[config.mk]
export PLATFORM = ihp-sg13g2
export DESIGN_NAME = atmega_tim_prescaler_ctrl
export DESIGN_NICKNAME = d
export VERILOG_FILES = /design/src/rtl/atmega_tim_pkg.sv /design/src/rtl/atmega_tim_psc_cnt.sv /design/src/rtl/atmega_tim_prescaler_ctrl.sv
export SDC_FILE = /design/constraint.sdc
export NUM_CORES = 1
export LEC_CHECK = 0
export BUFFER_PORTS_ARGS = -buffer_cell sg13g2_buf_2
export CELL_PAD_IN_SITES_DETAIL_PLACEMENT = 1
export CELL_PAD_IN_SITES_GLOBAL_PLACEMENT = 1
export CORE_MARGIN = 24
export CORE_UTILIZATION = 41
export CTS_CLUSTER_DIAMETER = 200
export DETAILED_ROUTE_END_ITERATION = 16
export PLACE_DENSITY = 0.79
export SYNTH_ARGS = -nofsm -noshare
export SYNTH_HDL_FRONTEND = slang
export SYNTH_SLANG_ARGS = --single-unit
[constraint.sdc]
create_clock -name clk_i -period 1.2 [get_ports clk_i]
set_clock_uncertainty 0.1 [all_clocks]
set_input_delay 0.06 -clock clk_i [delete_from_list [all_inputs] [get_ports clk_i]]
set_output_delay 0.06 -clock clk_i [all_outputs]
set_load 0.005 [all_outputs]
[src/rtl/atmega_tim_pkg.sv]
// Shared constants for the ATmega timer prescaler block: GTCCR layout, tap positions, counter width.
package atmega_tim_pkg;
    localparam int CNT_W = 10;

    localparam int GTCCR_TSM     = 7;
    localparam int GTCCR_PSRASY  = 1;
    localparam int GTCCR_PSRSYNC = 0;

    localparam int TAP_8    = 2;
    localparam int TAP_32   = 4;
    localparam int TAP_64   = 5;
    localparam int TAP_128  = 6;
    localparam int TAP_256  = 7;
    localparam int TAP_1024 = 9;

    typedef struct packed {
        logic tsm;
        logic psrasy;
        logic psrsync;
    } gtccr_t;
endpackage

[src/rtl/atmega_tim_psc_cnt.sv]
// Free-running prescaler counter; clear and hold both force it to zero on the next edge.
module atmega_tim_psc_cnt
    import atmega_tim_pkg::*;
(
    input  logic             clk_i,
    input  logic             rst_ni,
    input  logic             clr_i,
    input  logic             hold_i,
    output logic [CNT_W-1:0] cnt_o
);

    always_ff @(posedge clk_i or negedge rst_ni) begin
        if (!rst_ni)
            cnt_o <= '0;
        else if (clr_i || hold_i)
            cnt_o <= '0;
        else
            cnt_o <= cnt_o + CNT_W'(1);
    end

endmodule

[src/rtl/atmega_tim_prescaler_ctrl.sv]
// GTCCR owner: sync/async prescaler counters with clear/hold control, and T-pin edge conditioning.
module atmega_tim_prescaler_ctrl
    import atmega_tim_pkg::*;
#(
    parameter int                           BUS_ADDR_DATA_LEN   = 8,
    parameter logic [BUS_ADDR_DATA_LEN-1:0] GTCCR_ADDR          = 'h43,
    parameter string                        USE_ASYNC_PRESCALER = "TRUE"
) (
    input  logic                         clk_i,
    input  logic                         rst_ni,
    input  logic [BUS_ADDR_DATA_LEN-1:0] addr_i,
    input  logic                         wr_i,
    input  logic                         rd_i,
    input  logic [7:0]                   bus_i,
    output logic [7:0]                   bus_o,
    output logic                         clk8_o,
    output logic                         clk64_o,
    output logic                         clk256_o,
    output logic                         clk1024_o,
    output logic                         aclk8_o,
    output logic                         aclk32_o,
    output logic                         aclk64_o,
    output logic                         aclk128_o,
    output logic                         aclk256_o,
    output logic                         aclk1024_o,
    input  logic                         t_i,
    output logic                         t_rise_o,
    output logic                         t_fall_o,
    output logic                         sync_hold_o
);

    localparam bit ASYNC_EN = (USE_ASYNC_PRESCALER == "TRUE");

    gtccr_t           gtccr;
    logic [CNT_W-1:0] cs;
    logic [CNT_W-1:0] ca;
    logic             hit;
    logic             wr_hit;
    logic             s1, s2, s3;
    logic             unused_bits;

    assign hit         = (addr_i == GTCCR_ADDR);
    assign wr_hit      = wr_i & hit;
    assign unused_bits = ^bus_i[6:2];

    // With TSM set the PSR bits are sticky; clearing TSM drops both of them.
    always_ff @(posedge clk_i or negedge rst_ni) begin
        if (!rst_ni) begin
            gtccr <= '0;
        end else if (wr_hit) begin
            gtccr.tsm <= bus_i[GTCCR_TSM];
            if (bus_i[GTCCR_TSM]) begin
                gtccr.psrsync <= gtccr.psrsync | bus_i[GTCCR_PSRSYNC];
                gtccr.psrasy  <= ASYNC_EN & (gtccr.psrasy | bus_i[GTCCR_PSRASY]);
            end else begin
                gtccr.psrsync <= 1'b0;
                gtccr.psrasy  <= 1'b0;
            end
        end
    end

    assign sync_hold_o = gtccr.tsm & gtccr.psrsync;

    atmega_tim_psc_cnt u_sync_cnt (
        .clk_i  (clk_i),
        .rst_ni (rst_ni),
        .clr_i  (wr_hit & bus_i[GTCCR_PSRSYNC]),
        .hold_i (sync_hold_o),
        .cnt_o  (cs)
    );

    generate
        if (ASYNC_EN) begin : g_async
            atmega_tim_psc_cnt u_async_cnt (
                .clk_i  (clk_i),
                .rst_ni (rst_ni),
                .clr_i  (wr_hit & bus_i[GTCCR_PSRASY]),
                .hold_i (gtccr.tsm & gtccr.psrasy),
                .cnt_o  (ca)
            );
        end else begin : g_no_async
            assign ca = '0;
        end
    endgenerate

    assign clk8_o     = cs[TAP_8];
    assign clk64_o    = cs[TAP_64];
    assign clk256_o   = cs[TAP_256];
    assign clk1024_o  = cs[TAP_1024];
    assign aclk8_o    = ca[TAP_8];
    assign aclk32_o   = ca[TAP_32];
    assign aclk64_o   = ca[TAP_64];
    assign aclk128_o  = ca[TAP_128];
    assign aclk256_o  = ca[TAP_256];
    assign aclk1024_o = ca[TAP_1024];

    assign bus_o = (rd_i && hit) ? {gtccr.tsm, 5'b0, gtccr.psrasy, gtccr.psrsync} : 8'h00;

    // s1 is the metastability stage; edges are detected between s2 and s3.
    always_ff @(posedge clk_i or negedge rst_ni) begin
        if (!rst_ni) begin
            s1 <= 1'b0;
            s2 <= 1'b0;
            s3 <= 1'b0;
        end else begin
            s1 <= t_i;
            s2 <= s1;
            s3 <= s2;
        end
    end

    assign t_rise_o = s2 & ~s3;
    assign t_fall_o = ~s2 & s3;

endmodule

==> impl_metrics.py <==
metrics = {
    "routing": {
        "wl_mm": 4.91,
        "drtIter0Drc": 60,
        "ant_nets": 0,
        "viasPerCell": 6.20,
        "via_count": 1104,
        "first_pass_iters": 4,
        "avgRoutedWirePerCell_um": 27.6,
        "drc": 0,
    },
    "clock_tree": {
        "cts_tree": "built",
        "cts_root_buf": "buf_4",
        "cts_max_level": 2,
        "clk_pin_slew_ns": 0.05,
        "clk_path_buf_depth": 2,
        "clk_latency_ns": 0.19,
        "numCtsBuffers": 5,
        "cts.sinks": 26,
    },
    "power": {
        "p_sw_share_pct": 22.2,
        "ir_worst_vdd_mv": 4.91,
        "p_leak_nw": 161,
        "power_switching_mw": 0.531,
        "power_frac_comb_pct": 17.3,
        "p_int_mw": 1.85,
        "seqPwrFrac_pct": 68.4,
        "p_per_area_nw_per_um2": 834,
        "pwr-share-clk_pct": 14.2,
    },
    "grt": {
        "grt_pass1_wl_mm": 7.85,
        "grt_pass1_vias": 1188,
        "grt_overflow": 0,
        "antenna_found_initial": 0,
        "grt_max_degree": 9,
        "track_usage_pct": 4.50,
    },
    "synth": {
        "ys_seq_area_share_pct": 52.7,
        "synth-main-ff-cell": "dfrbpq_1",
        "synth_seq_cells": 26,
        "yosys.cell_count.top_type": "dfrbpq_1",
        "synth_top_area_cell": "dfrbpq_1",
        "ys_warn_count": 1,
        "synth_common_cells": "dfrbpq_1, buf_1, nor3_1",
        "postSynthCellCount": 133,
        "syn_area_um2": 2420,
        "yosys.area.top_type_share_pct": 52.7,
        "synthTopCellsByArea": "dfrbpq_1, and4_1, a221oi_1, nor3_1, buf_1",
        "yosys.cell_types.count": 28,
        "avgSynthCellArea_um2": 18.2,
    },
    "sta": {
        "slew_viol_final": 0,
        "max_freq_ghz": 0.924,
        "post-route-min-period_ns": 1.08,
        "tns_ns": 0,
        "relSlewSlack_pct": 87.7,
        "drv_fanout": 0,
        "setup_slack_ns": 0.118,
        "setup_viol": 0,
        "finalHoldViolCount": 0,
        "rsz0062_at_grt": "false",
        "finalCritPeriodShare_pct": 90.2,
        "worstMarginPinSlew_ns": 0.309,
    },
    "die": {
        "start_util_pct": 43.8,
        "fp.dieH_um": 125,
        "nWellTaps": 0,
        "die-area_um2": 15600,
        "rows": 19,
        "io_pins": 42,
        "design.core.area_um2": 5520,
        "die_x_um": 125,
    },
    "placement": {
        "pre_cts_ws_ns": 0.102,
        "place_congestion": 0.545,
        "hpwlAfterDp_mm": 3.87,
        "io_buffer_count": 31,
    },
    "run_status": {
        "status": "complete, no violations",
    },
    "finish": {
        "fill_cells": 383,
        "final_nets": 199,
        "areaGrowthSynthToFinish_pct": 18.3,
        "antenna_cells": 0,
        "drive_gt1_share_pct": 23.6,
    },
    "worst_setup_path": {
        "critPathMaxFanout": 6,
        "start_kind": "flip-flop",
        "cp.arrival_ns": 1.03,
        "required_ns": 1.15,
        "crit_type": "flip-flop to flip-flop",
        "worstRegToRegCells": 4,
        "end_kind": "flip-flop",
    },
    "hold_path": {
        "hold_path.class": "input port to flip-flop",
        "whs_path_depth": 4,
    },
    "run": {
        "cap_violations": 0,
    },
}
==> sequential cells by signal (all words and copies together) (netlist names) <==
register / cells
u_sync_cnt.cnt_o: 10
s2: 1
s1: 1
g_async.u_async_cnt.cnt_o: 10
gtccr: 3
s3: 1
==> metal layers <==
layer	vias to the layer above	routed length [um]	global-route usage [%]
Metal2	509	2610	11.4
Metal1	591	-	-
Metal3	4	2290	7.04
Metal5	-	0	0
Metal4	0	9	0
==> stage by stage <==
stage / cell area (um^2) / power [mW] / std cells / utilization, % / hold slack [ns]
after global routing: 2860 / 2.52 / 178 / 51.9 / 0.0533
after CTS: 2850 / 2.40 / 178 / 51.7 / 0.0490
final: 2860 / 2.39 / 178 / 51.9 / 0.0610
after floorplan: 2450 / 1.85 / 137 / - / -0.00777
after detailed placement: 2710 / 2.05 / 167 / 49.0 / 0.0524
after global placement: 2710 / 2.01 / 167 / 49.0 / 0.0524
==> cell families (layout without fill, tap and decap cells) <==
group                     after synthesis  in the layout  synth area share (%)
muxes                                   1              1                 0.750
AOI/OAI and AO/OA                      20             20                  9.75
and+or+nand+nor                        58             58                  25.8
other                                   1              5                 0.300
buffers and inverters                  19             60                  5.93
DFF                                    26             26                  52.7
xor gates and xnor gates                8              8                  4.80
==> cell type report <==
type                       count  area, um^2  share of cell area (%)
inverter                       7        38.1                    1.33
clock buffer                   5        72.6                    2.54
clock inverter                 2        10.9                   0.380
multi-input combinational     87         998                    34.9
sequential                    26        1280                    44.6
timing repair buffer          46         428                    15.0
tie                            5        36.3                    1.27
==> power groups by stage <==
stage / clock network [mW] / logic, mW / registers (mW)
floorplan: 0 / 0.230 / 1.62
CTS: 0.352 / 0.419 / 1.62
finish: 0.340 / 0.413 / 1.63
detailed placement: 0 / 0.407 / 1.64
global placement: 0 / 0.389 / 1.62
global route: 0.391 / 0.469 / 1.66
==> what timing repair did <==
action,CTS,global route
endpoints found under the hold margin,12,0
resized for setup,0,4
setup buffers,0,0
hold buffers,4,0
endpoints found under the setup margin,0,3
==> worst max-delay path, cell delays in order, from the launching register on <==
cell and delay (ns):
dfrbpq_1 0.19, buf_1 0.12, and4_2 0.27, nand3b_1 0.10
a221oi_1 0.16
==> final timing paths <==
| check | from | end | slack [ns] |
|---|---|---|---|
| worst max-delay path | g_async.u_async_cnt.cnt_o[0] | g_async.u_async_cnt.cnt_o[5] | 0.12 |
| worst min-delay path | bus_i[1] | gtccr[1] | 0.06 |
| worst max register to register | g_async.u_async_cnt.cnt_o[0] | g_async.u_async_cnt.cnt_o[5] | 0.12 |
| worst min register to register | s1 | s2 | 0.10 |
| max in group asynchronous | rst_ni | g_async.u_async_cnt.cnt_o[3] | 0.32 |
| min in group asynchronous | rst_ni | u_sync_cnt.cnt_o[2] | 0.36 |
==> cells in the final DEF (no fill, tap or decap), drive strengths merged, types with 4 or more instances in the layout <==
master	count
inv	9
and2	5
nand2	4
a221oi	8
xor2	4
dlygate4sd3	4
nand4	4
xnor2	4
tielo	5
and4	9
nand3	6
dfrbpq	26
buf	47
and3	4
or3	4
o21ai	6
nor3	10
No activity file was read; power rests on OpenSTA's default activity.
